## src/rtl/scalar_wb_arbiter_pkg.sv

```systemverilog
// rtl/scalar_wb_arbiter_pkg.sv - shared constants for the scalar register file write port
package scalar_wb_arbiter_pkg;

    localparam int DATA_W   = 16;
    localparam int ADDR_W   = 3;
    localparam int NUM_REGS = 8;
    localparam int NUM_REQ  = 3;

    localparam int REQ_ALU  = 0;
    localparam int REQ_LD   = 1;
    localparam int REQ_VMOV = 2;

endpackage

```

## src/rtl/scalar_wb_arbiter_rr.sv

```systemverilog
// rtl/scalar_wb_arbiter_rr.sv - round-robin arbiter, one-hot grant, pointer kept internally
module rr_arbiter #(
    parameter int NUM_REQ = 3
) (
    input  logic               clk,
    input  logic               rst_n,
    input  logic [NUM_REQ-1:0] req,
    output logic [NUM_REQ-1:0] grant
);

    localparam int PW = (NUM_REQ > 1) ? $clog2(NUM_REQ) : 1;

    logic [PW-1:0] ptr;
    logic [PW-1:0] ptr_next;
    logic [PW:0]   idx;
    logic          found;

    // Walk from the pointer upward with wrap; the first requester seen wins.
    always_comb begin
        grant    = '0;
        ptr_next = ptr;
        found    = 1'b0;
        idx      = '0;
        for (int k = 0; k < NUM_REQ; k++) begin
            idx = {1'b0, ptr} + (PW+1)'(k);
            if (idx >= (PW+1)'(NUM_REQ)) begin
                idx = idx - (PW+1)'(NUM_REQ);
            end
            if (!found && req[idx[PW-1:0]]) begin
                found               = 1'b1;
                grant[idx[PW-1:0]]  = 1'b1;
                ptr_next            = (idx[PW-1:0] == PW'(NUM_REQ - 1)) ? '0 : idx[PW-1:0] + PW'(1);
            end
        end
    end

    always_ff @(posedge clk or negedge rst_n) begin
        if (!rst_n) begin
            ptr <= '0;
        end else begin
            ptr <= ptr_next;
        end
    end

endmodule

```

## src/rtl/scalar_wb_arbiter.sv

```systemverilog
// rtl/scalar_wb_arbiter.sv - scalar register file write-port arbiter with busy scoreboard
module scalar_wb_arbiter #(
    parameter int NUM_REQ  = scalar_wb_arbiter_pkg::NUM_REQ,
    parameter int DATA_W   = scalar_wb_arbiter_pkg::DATA_W,
    parameter int ADDR_W   = scalar_wb_arbiter_pkg::ADDR_W,
    parameter int NUM_REGS = scalar_wb_arbiter_pkg::NUM_REGS
) (
    input  logic                      clk,
    input  logic                      rst_n,
    input  logic [NUM_REQ-1:0]        req_valid,
    input  logic [NUM_REQ*ADDR_W-1:0] req_dst,
    input  logic [NUM_REQ*DATA_W-1:0] req_data,
    output logic [NUM_REQ-1:0]        req_ready,
    output logic                      wr_en,
    output logic [ADDR_W-1:0]         wr_dst,
    output logic [DATA_W-1:0]         wr_data,
    input  logic                      issue_valid,
    input  logic [ADDR_W-1:0]         issue_dst,
    output logic                      issue_stall,
    input  logic                      rd_en_1,
    input  logic                      rd_en_2,
    input  logic [ADDR_W-1:0]         rd_addr_1,
    input  logic [ADDR_W-1:0]         rd_addr_2,
    output logic                      raw_hazard,
    output logic [NUM_REGS-1:0]       busy_vec,
    output logic                      protocol_err
);

    import scalar_wb_arbiter_pkg::*;

    logic [NUM_REQ-1:0]  grant;
    logic                any_grant;
    logic [ADDR_W-1:0]   sel_dst;
    logic [DATA_W-1:0]   sel_data;
    logic                issue_accept;
    logic [NUM_REGS-1:0] busy_next;

    rr_arbiter #(.NUM_REQ(NUM_REQ)) u_arb (
        .clk   (clk),
        .rst_n (rst_n),
        .req   (req_valid),
        .grant (grant)
    );

    assign req_ready = grant;
    assign any_grant = |grant;

    always_comb begin
        sel_dst  = '0;
        sel_data = '0;
        for (int i = 0; i < NUM_REQ; i++) begin
            if (grant[i]) begin
                sel_dst  = req_dst[i*ADDR_W +: ADDR_W];
                sel_data = req_data[i*DATA_W +: DATA_W];
            end
        end
    end

    // A write retiring this cycle does not free its register until the next cycle.
    assign issue_stall  = issue_valid && busy_vec[issue_dst];
    assign issue_accept = issue_valid && !busy_vec[issue_dst];
    assign raw_hazard   = (rd_en_1 && busy_vec[rd_addr_1]) || (rd_en_2 && busy_vec[rd_addr_2]);

    // Set applied after clear: a fresh issue to the same register keeps it busy.
    always_comb begin
        busy_next = busy_vec;
        if (wr_en) begin
            busy_next[wr_dst] = 1'b0;
        end
        if (issue_accept) begin
            busy_next[issue_dst] = 1'b1;
        end
    end

    always_ff @(posedge clk or negedge rst_n) begin
        if (!rst_n) begin
            wr_en        <= 1'b0;
            wr_dst       <= '0;
            wr_data      <= '0;
            busy_vec     <= '0;
            protocol_err <= 1'b0;
        end else begin
            wr_en    <= any_grant;
            busy_vec <= busy_next;
            if (any_grant) begin
                wr_dst  <= sel_dst;
                wr_data <= sel_data;
                if (!busy_vec[sel_dst]) begin
                    protocol_err <= 1'b1;
                end
            end
        end
    end

endmodule

```

## config.mk

```make
export PLATFORM = asap7
export DESIGN_NAME = scalar_wb_arbiter
export DESIGN_NICKNAME = d
export VERILOG_FILES = /design/src/rtl/scalar_wb_arbiter_pkg.sv /design/src/rtl/scalar_wb_arbiter_rr.sv /design/src/rtl/scalar_wb_arbiter.sv
export SDC_FILE = /design/constraint.sdc
export NUM_CORES = 1
export LEC_CHECK = 0
export BUFFER_PORTS_ARGS = -buffer_cell BUFx2_ASAP7_75t_R
export CORE_ASPECT_RATIO = 1.25
export CORE_MARGIN = 3
export CORE_UTILIZATION = 44
export CORNER = TC
export DETAILED_ROUTE_END_ITERATION = 7
export PLACE_DENSITY = 0.88
export SYNTH_ARGS = -nofsm -noshare
export SYNTH_HDL_FRONTEND = slang
export SYNTH_SLANG_ARGS = --single-unit
```

## constraint.sdc

```tcl
# times in ps, capacitances in fF
create_clock -name clk -period 290 [get_ports clk]
set_clock_uncertainty 15 [all_clocks]
set_input_delay 0 -clock clk [delete_from_list [all_inputs] [get_ports clk]]
set_output_delay 0 -clock clk [all_outputs]
set_load 2 [all_outputs]
```

==> results.md, run 1 <==
- Status: complete, but fails checks
- Failing checks: hold timing, setup timing
- Drc violations: 0
- Place WS: -3.67 ps
- Max-slew violations: 0
- Pin count of the biggest net entering global routing: 32
- Chip width: 13.5 um
- Worst-Margin Slew: 141 ps
- RSZ-0062 raised after global routing: yes
- Hold slack: -1.91 ps
- Total gr overflow: 0
- Vias/cell: 6.92
- DR WL/cell: 2.61 um
- DP Cell Count: 438
- Yosys warns: 1
- Relative slew slack: 55.8%
- Hold Path Class: in2async
- RR Endpoint: protocol_err
- Num CTS Buffers: 5
- IO buf count: 107
- Sink Count: 31
- Crit Path Max Fanout: 5
- CP Launch Point: u_arb.ptr[0]
- Cell Area, Synth: 30.9 um^2
- Final GP Congestion: 0.524
- TritonCTS clock tree: done
- Rows: 33
- Diodes inserted: 0
- Syn avg cell area: 0.132 um^2
- Kind of end point of the critical path: register
- H-tree levels: 2
- WL final: 1520 um
- Tmin final: 319 ps
- Synth cell types: 33
- Filler Cells Inserted: 248
- Final Cycle Share: 110%
- Fin cells: 583
- Number of vias in the routed layout: 4034
- Layout Nets: 590
- Pwr/cell area: 11000 nW/um^2
- Post-synthesis sequential area ratio: 38.1%
- Full die area: 207 um^2
- Area leader, netlist: DFFASRHQNx1
- Clk buf depth: 2
- Initial drt markers: 107
- CTS clk-pin slew, worst paths: 36 ps
- Syn Inst Count: 234
- First-pass GRT wire length: 1880 um
- Die H: 15.4 um
- Required @ worst endpoint: 323 ps
- Detailed Place HPWL: 861 um
- Synth top area share: 38.1%
- Leak: 0.0412 uW
- Core area: 66.4 um^2
- Share of cells above drive strength 1: 68.3%
- Root buffer cell: BUFx2
- Antenna-violating nets left: 0
- Setup ws final: -28.6 ps
- Number of global-route vias before repair: 3502
- Peak supply drop: 0.00425 V
- Synthesis-to-finish area growth: 73.3%
- Max Cap Viol: 0
- Top Ports: 108
- Setup violations, final: 14
- Synth Register Bits: 31
- Arr. time, crit path: 351 ps
- Crit Path Class: reg2reg
- Initial Utilization: 46.5%
- Reg2Reg Depth: 7
- FMAX: 3140 MHz
- Total Routing Usage GR: 7.31%
- 1st-pass router iterations: 4
- Fin. Hold Viols: 3
- Reg-to-reg critical path startpoint: u_arb.ptr[0]
- Overall power: 590 uW
- Skew-Pair Late Insertion Delay: 52 ps
- R2r setup slk: -29 ps
- Startpoint types: register
- Synth top area cells: DFFASRHQNx1 (38%), AO222x2 (10%), OA21x2 (6.9%)
## power breakdown
part           internal [uW]  leakage, uW  switching (uW)
combinational            178       0.0348             150
sequential               146      0.00540            25.5
clock                   44.8     0.000964            46.7
total                    368       0.0412             222
## repair_timing
action	CTS	global route
endpoints found under the hold margin	60	12
hold buffers	101	24
setup buffers	9	2
gates resized for setup	4	7
cloned	0	1
pin swaps	3	9
setup endpoints to repair	4	17
## cell usage after synthesis (all sizes together)
cell       number
OA211          12
AO222          18
OR2            16
AOI21           4
OA21           21
AO33            1
AO21            6
INV            43
OR3            15
AOI22           1
NAND2          14
AO31            1
AO22            1
MAJ             1
AND2            8
TIEHI           1
OAI21           1
AO221           1
BUF            14
DFFASRHQN      31
OA33            1
OR4             3
NOR2            4
AND3            5
AO32           10
AOI211          1
## worst max-delay path by stage
stage / endpoint / slack [ps] / cells past startpoint
floorplan: protocol_err / -24 / 8
global placement: protocol_err / 2 / 8
detailed placement: protocol_err / -4 / 8
CTS: protocol_err / -7 / 8
global route: protocol_err / -30 / 8
finish: protocol_err / -29 / 7
## flip-flops by register name, summed over array words and instances (netlist names)
| name | cells |
|---|---|
| u_arb.ptr | 2 |
| wr_data | 16 |
| busy_vec | 8 |
| wr_en | 1 |
| protocol_err | 1 |
| wr_dst | 3 |
## layout make-up
type	instances	area, um^2	area share, %
inverters	43	1.94	3.62
flip-flops and latches	31	11.8	22.0
well taps	66	1.92	3.60
tie cells	31	1.36	2.53
multi-input cells	145	16.1	30.1
repair buffers	259	19.6	36.7
clock inverters	1	0.0729	0.136
clock buffers	7	0.744	1.39
## worst max-delay path: stages, from the launching register on
cell and delay (ps):
DFFASRHQNx1 88, INVx3 18, OR3x1 36, AND3x2 27, AO222x2 51, AND2x2 23
AO221x1 30, AO21x2 25
## metrics by stage
step           area (um^2)  hold slack [ps]  utilization (%)  TNS (ps)
2_1_floorplan         32.3            -36.2                -     -48.8
3_3_place_gp          42.2             12.2             63.6         0
3_5_place_dp          42.2             12.9             63.6     -3.67
4_1_cts               51.3            -21.9             77.3     -7.22
5_1_grt               53.5           -0.435             80.6      -149
6_report              53.5            -1.91             80.6      -134
## layer usage
metal / routed length, um / up-vias / global-route usage (%)
M7: 5 / - / 0
M2: 332 / 2004 / 11.0
M6: 0 / 2 / 0
M4: 245 / 154 / 4.67
M1: - / 1380 / -
M3: 705 / 492 / 15.3
M5: 236 / 2 / 5.05
## cells in the final DEF, fill, tap and decap left out, drive strengths merged
cell type,netlist,final
TIEHI,1,31
DFFASRHQN,31,31
OAI21,1,1
OA33,1,1
AO221,1,1
AO32,10,10
AO222,18,18
AO31,1,1
OA21,21,21
AO22,1,1
NOR2,4,4
AO21,6,6
OA211,12,12
AND2,8,8
OR2,16,16
INV,43,44
OR3,15,15
AOI211,1,1
OR4,3,3
AND3,5,5
BUF,14,266
MAJ,1,1
AOI22,1,1
AO33,1,1
NAND2,14,14
AOI21,4,4
## logic make-up after synthesis
logic type	after synthesis	synth area share [%]
and+or+nand+nor	65	18.8
other	1	0.142
DFF	31	38.1
buffers and inverters	57	9.83
adders and majority gates	1	0.425
AOI/OAI and AO/OA	79	32.7
(Power assumes the default switching activity.)
==> inputs of run 2 (changes only) <==
--- a/config.mk
+++ b/config.mk
@@ -8,10 +8,11 @@
 export BUFFER_PORTS_ARGS = -buffer_cell BUFx2_ASAP7_75t_R
 export CORE_ASPECT_RATIO = 1.25
 export CORE_MARGIN = 3
-export CORE_UTILIZATION = 44
+export CORE_UTILIZATION = 45
 export CORNER = TC
+export CTS_BUF_LIST = BUFx8_ASAP7_75t_R
 export DETAILED_ROUTE_END_ITERATION = 7
-export PLACE_DENSITY = 0.88
+export PLACE_DENSITY = 0.89
 export SYNTH_ARGS = -nofsm -noshare
 export SYNTH_HDL_FRONTEND = slang
 export SYNTH_SLANG_ARGS = --single-unit
==> run 2 against run 1 <==
Net effect:
- sequential power about the same
- the flow finishes with violations (setup timing)
- core utilization fell by 6.1 points
- total power decreased by 2.0%
- first-iteration DRC count up 50%
- sequential cell count did not move
- critical path type unchanged
- design area is 8.9% lower
- worst hold slack improved by 5.6 ps
- global-route usage is 0.47 points lower
- maximum frequency increased by 5.0%
- cell count shrank 11%
- combinational power down 10%
==> results.md, run 2 (same netlist as run 1, synthesis figures left out) <==
- DRT M2 WL: 281 um (-15%)
- Startpoint types: register
- Critical path's largest stage delay: 80 ps (-7 ps)
- Kind of end point of the critical path: register
- Number of vias in the routed layout: 3436 (-15%)
- Failing checks: setup timing
- Critical-path cell list: INVx3, OR3x1, BUFx3, AO31x2, OA21x2, AO21x1, AO221x1, AO21x2
- R2r setup slk: -13 ps (+15 ps)
- CTS clk-pin slew, worst paths: 15 ps (-21 ps)
- First-pass GRT wire length: 1720 um (-8.2%)
- Worst hold endpoint: wr_data[2]
- Pin count of the biggest net entering global routing: 32 (unchanged)
- Reg-to-reg critical path startpoint: u_arb.ptr[0]
- Antenna-violating nets left: 0 (unchanged)
- Arr. time, crit path: 330 ps (-22 ps)
- Vias/cell: 6.66 (-3.8%)
- Number of global-route vias before repair: 3328 (-5.0%)
- TritonCTS clock tree: done
- Peak supply drop: 0.00397 V (-6.5%)
- Clk buf depth: 2 (unchanged)
- Layout Nets: 524 (-11%)
- Full die area: 205 um^2 (-1.3%)
- RR Endpoint: protocol_err
- Clock share of power: 19.9% (+4.4 points)
- Most used routing layer in global routing: M3
- Detailed Place HPWL: 856 um (-0.53%)
- Num CTS Buffers: 5 (unchanged)
- Min-delay src: req_data[34]
- Die H: 15.3 um (-0.68%)
- H-tree levels: 2 (unchanged)
- Worst-Margin Slew: 140 ps (-1.03 ps)
- Switching Share: 35.1% (-2.5 points)
- Relative slew slack: 56.2% (+0.32 points)
- Share of cells above drive strength 1: 63.3% (-4.9 points)
- Most frequent cells in the layout: BUFx2 (170), INVx1 (41), DFFASRHQNx1 (31), TIEHIx1 (31), OA21x2 (21)
- Setup violations, final: 1 (-13)
- Status: complete, but fails checks
- Final GP Congestion: 0.526 (+0.27%)
- 1st-pass router iterations: 4 (unchanged)
- Drc violations: 0 (unchanged)
- WL final: 1220 um (-20%)
- Logic pwr share: 50.8% (-4.7 points)
- Crit Path Max Fanout: 5 (unchanged)
- Core area: 65.4 um^2 (-1.4%)
- Max Cap Viol: 0 (unchanged)
- Initial drt markers: 160 (+50%)
- Crit path max-delay family: compound AO/OA/AOI/OAI gates
- Final Cycle Share: 105% (-5.2 points)
- Synthesis-to-finish area growth: 57.9%
- Hold Crit Depth: 4
- Int Pwr: 376 uW (+2.0%)
- Total Routing Usage GR: 6.85% (-0.47 points)
- Fin. Hold Viols: 0 (-3)
- Chip width: 13.4 um (-0.62%)
- Setup ws final: -13.4 ps (+15.2 ps)
- Initial Utilization: 47.2% (+0.68 points)
- Required @ worst endpoint: 316 ps (-6 ps)
- Diodes inserted: 0 (unchanged)
- M2 Use GR: 10.2% (-0.81 points)
- Pwr/cell area: 11900 nW/um^2 (+7.6%)
- Leak: 0.0364 uW (-12%)
- DR WL/cell: 2.35 um (-9.9%)
- IO buf count: 107 (unchanged)
- Placed cell areas: 42.1 um^2 (-0.35%)
- Slowest CP cell: DFFASRHQNx1
- Overall power: 579 uW (-2.0%)
- Top Ports: 108 (unchanged)
- Skew-Pair Late Insertion Delay: 47 ps (-5 ps)
- Place WS: -8.72 ps (-5.05 ps)
- Total gr overflow: 0 (unchanged)
- GRT M3 Usage: 13.8% (-1.4 points)
- Sink Count: 31 (unchanged)
- Rows: 33 (unchanged)
- Hold Path Class: in2reg
- Reg power frac: 29.2% (+0.2 points)
- Tmin final: 303 ps (-15.2 ps)
- M4 global-route usage: 4.05% (-0.62 points)
- Hold slack: 3.69 ps (+5.60 ps)
- Max-slew violations: 0 (unchanged)
- Max reg flops: 16 (unchanged)
- M4 routed WL: 194 um (-21%)
- Reg2Reg Depth: 8 (+1)
- Crit Path Class: reg2reg
- FMAX: 3300 MHz (+5.0%)
- Most flops, register: wr_data
- Cell area after layout: 48.7 um^2 (-8.9%)
- Root buffer cell: BUFx8
- Largest regs: wr_data (16), busy_vec (8), wr_dst (3)
- WP buf/inv: 2 (+1)
- RSZ-0062 raised after global routing: yes
- NetSw: 203 uW (-8.6%)
- Most common cell after layout, fill and taps aside: BUFx2
- DR WL M3: 567 um (-20%)
-- run 2: worst max path at each step --
stage	start	to	cells after the start
after floorplan	u_arb.ptr[0]	protocol_err	8
after global placement	u_arb.ptr[0]	protocol_err	8
after detailed placement	u_arb.ptr[0]	protocol_err	8
after CTS	u_arb.ptr[0]	protocol_err	8
after global routing	u_arb.ptr[0]	protocol_err	8
final	u_arb.ptr[0]	protocol_err	8
-- run 2: layout make-up --
class                           count  area [um^2]
Fill cell                         306         16.7
Multi-Input combinational cell    145         16.1
Timing Repair Buffer              193         14.6
Sequential cell                    31         11.8
Inverter                           43         1.92
Tap cell                           66         1.92
Tie cell                           31         1.36
Clock buffer                        6         1.05
Clock inverter                      1       0.0583
-- run 2: metal layers --
layer,share of wire (%),up-vias
M1,-,1247
M2,23,1740
M3,47,372
M4,16,77
M5,14,0
M6,0,0
M7,0,-
-- run 2: worst reg2reg max path, stage delays in order, from the launching register on --
cell	delay [ps]
DFFASRHQNx1	80
INVx3	18
OR3x1	34
BUFx3	22
AO31x2	26
OA21x2	27
AO21x1	21
AO221x1	30
AO21x2	25
-- run 2: what timing repair did --
action | in CTS | in global routing
endpoints found under the hold margin | 57 | 0
resized for setup | 1 | 4
pin swaps | 6 | 3
setup endpoints to repair | 2 | 4
setup buffers | 4 | 4
hold buffers | 64 | 0
-- run 2: stage by stage --
step                      std cells  util (%)  TNS (ps)
after CTS                       512      73.7     -6.86
after floorplan                 264         -     -48.8
after global routing            516      74.5     -19.8
after global placement          437      64.3     -4.15
after detailed placement        437      64.3     -8.72
final                           516      74.5     -13.4
-- run 2: power by group through the flow --
stage / Clock (uW) / Sequential [uW] / Combinational (uW)
3_3_place_gp: 0 / 174 / 251
5_1_grt: 120 / 171 / 307
6_report: 115 / 169 / 294
2_1_floorplan: 0 / 172 / 165
3_5_place_dp: 0 / 174 / 254
4_1_cts: 115 / 170 / 277
==> inputs of run 3 (changes only) <==
--- a/config.mk
+++ b/config.mk
@@ -6,13 +6,14 @@
 export NUM_CORES = 1
 export LEC_CHECK = 0
 export BUFFER_PORTS_ARGS = -buffer_cell BUFx2_ASAP7_75t_R
-export CORE_ASPECT_RATIO = 1.25
+export CORE_ASPECT_RATIO = 0.9
 export CORE_MARGIN = 3
 export CORE_UTILIZATION = 45
 export CORNER = TC
 export CTS_BUF_LIST = BUFx8_ASAP7_75t_R
 export DETAILED_ROUTE_END_ITERATION = 7
 export PLACE_DENSITY = 0.89
+export SLEW_MARGIN = 20
 export SYNTH_ARGS = -nofsm -noshare
 export SYNTH_HDL_FRONTEND = slang
 export SYNTH_SLANG_ARGS = --single-unit
==> run 3 against run 2 <==
Net effect:
- the run still ends with setup timing unresolved
- global-route usage down 0.11 points
- core utilization down 0.51 points
- clock-buffer cell count unchanged
- worst setup slack better by 5.3 ps
- sequential cell count unchanged
- sequential share of layout area up 0.058 points
- cell count down 1.4%
- critical path depth unchanged
- critical path type unchanged
- critical endpoint unchanged
==> results.md, run 3 (same netlist as run 1, synthesis figures left out) <==
- Detailed Place HPWL: 850 um (-0.74%)
- Most frequent cells in the layout: BUFx2 (170), INVx1 (41), DFFASRHQNx1 (31), TIEHIx1 (31), BUFx3 (23)
- Required @ worst endpoint: 316 ps (about the same)
- Layout Nets: 526 (+0.38%)
- Sink Count: 31 (unchanged)
- Clk buf depth: 2 (unchanged)
- Total gr overflow: 0 (unchanged)
- DP Cell Count: 430 (-1.6%)
- Final core utilization: 74.0% (-0.51 points)
- Place WS: -3.70 ps (+5.02 ps)
- Tmin final: 298 ps (-5.33 ps)
- Rows: 28 (-15%)
- Max Cap Viol: 0 (unchanged)
- 1st-pass router iterations: 4 (unchanged)
- Critical-path cell list: INVx3, OR3x1, BUFx3, AO31x2, OA21x2, AO21x1, AO221x1, AO21x2
- Leak: 0.0366 uW (+0.57%)
- Core area: 65.7 um^2 (+0.45%)
- Vias/cell: 6.67 (+0.17%)
- Setup TNS: -8.07 ps (+5.33 ps)
- M4 routed WL: 218 um (+12%)
- Relative slew slack: 56.4% (+0.26 points)
- Die H: 13.9 um (-9.2%)
- Max reg flops: 16 (unchanged)
- Arr. time, crit path: 324 ps (-6 ps)
- Diodes inserted: 0 (unchanged)
- Pin count of the biggest net entering global routing: 32 (unchanged)
- CTS clk-pin slew, worst paths: 14 ps (about the same)
- Root buffer cell: BUFx8
- Total Routing Usage GR: 6.74% (-0.11 points)
- Initial drt markers: 73 (-54%)
- Crit Path Max Fanout: 5 (unchanged)
- Final Cycle Share: 103% (-1.8 points)
- Slowest CP cell: DFFASRHQNx1
- Worst-Margin Slew: 139 ps (-0.817 ps)
- First-pass GRT wire length: 1740 um (+0.93%)
- DRT M2 WL: 300 um (+6.8%)
- Startpoint types: register
- Top Ports: 108 (unchanged)
- IO buf count: 107 (unchanged)
- Peak supply drop: 0.00350 V (-12%)
- Setup violations, final: 1 (unchanged)
- Critical path's largest stage delay: 80 ps (about the same)
- Setup ws final: -8.07 ps (+5.33 ps)
- Synthesis-to-finish area growth: 57.5%
- H-tree levels: 2 (unchanged)
- DR WL/cell: 2.31 um (-2.0%)
- Pwr/cell area: 12000 nW/um^2 (+1.1%)
- Chip width: 14.7 um (+9.9%)
- Hold slack: 2.13 ps (-1.56 ps)
- Share of cells above drive strength 1: 63.8% (+0.46 points)
- Hold Path Class: in2reg
- Most flops, register: wr_data
- Final GP Congestion: 0.590 (+12%)
- WL final: 1180 um (-3.3%)
- DR WL M3: 511 um (-9.9%)
- Drc violations: 0 (unchanged)
- Max-slew violations: 0 (unchanged)
- Status: complete, but fails checks
- FMAX: 3350 MHz (+1.8%)
- Failing checks: setup timing
- Antenna-violating nets left: 0 (unchanged)
- Kind of end point of the critical path: register
- Num CTS Buffers: 5 (unchanged)
- Fin. Hold Viols: 0 (unchanged)
- RSZ-0062 raised after global routing: yes
- TritonCTS clock tree: done
- Largest regs: wr_data (16), busy_vec (8), wr_dst (3)
- Initial Utilization: 47.0% (-0.21 points)
- Number of global-route vias before repair: 3306 (-0.66%)
- Most common cell after layout, fill and taps aside: BUFx2
- Full die area: 204 um^2 (-0.24%)
- Skew-Pair Late Insertion Delay: 46 ps (about the same)
- Crit Path Class: reg2reg
- Fin cells: 509 (-1.4%)
- Number of vias in the routed layout: 3395 (-1.2%)
-- run 3: routing by layer --
metal | global-route usage [%] | part of all wire [%]
M6 | 0 | 0
M7 | 0 | 0
M4 | 4.59 | 19
M3 | 12.5 | 43
M2 | 11.2 | 26
M5 | 5.09 | 12
-- run 3: where the power goes --
part | switching (uW) | internal, uW
registers | 22.5 | 147
logic | 135 | 160
clock network | 46.7 | 72.2
total | 204 | 379
-- run 3: what timing repair did --
| action | in CTS | in global routing |
|---|---|---|
| pin swaps | 0 | 3 |
| setup buffers | 1 | 6 |
| hold buffers | 64 | 0 |
| hold endpoints to repair | 57 | 0 |
| resized for setup | 1 | 3 |
| gates cloned | 0 | 0 |
| endpoints found under the setup margin | 2 | 3 |
-- run 3: worst max-delay path, delay by kind of cell, from the launching register on --
kind / cells / cell delay, ps
AOI/OAI and AO/OA: 5 / 129
buffers and inverters: 2 / 36
DFF: 1 / 80
and+or+nand+nor: 1 / 32
-- run 3: cell type report --
class,instances,area (um^2)
Tap cell,56,1.63
Sequential cell,31,11.8
Tie cell,31,1.36
Timing Repair Buffer,195,14.7
Fill cell,292,17.1
Inverter,43,1.92
Clock inverter,2,0.131
Clock buffer,6,1.05
Multi-Input combinational cell,145,16.1
-- run 3: worst paths after layout --
check                                   from            to  slack, ps  cells after the start
worst max-delay path            u_arb.ptr[0]  protocol_err         -8                      8
worst min-delay path            req_data[36]    wr_data[4]          2                      4
worst max register to register  u_arb.ptr[0]  protocol_err         -8                      8
worst min register to register     wr_dst[0]     wr_dst[0]         60                      1
max in group asynchronous              rst_n   busy_vec[0]        219                      4
min in group asynchronous              rst_n    wr_data[0]         12                      4
-- run 3: stage by stage --
stage,power [uW],area [um^2]
CTS,565,48.0
global placement,426,42.0
floorplan,337,32.3
global route,602,48.6
detailed placement,429,42.0
finish,583,48.6
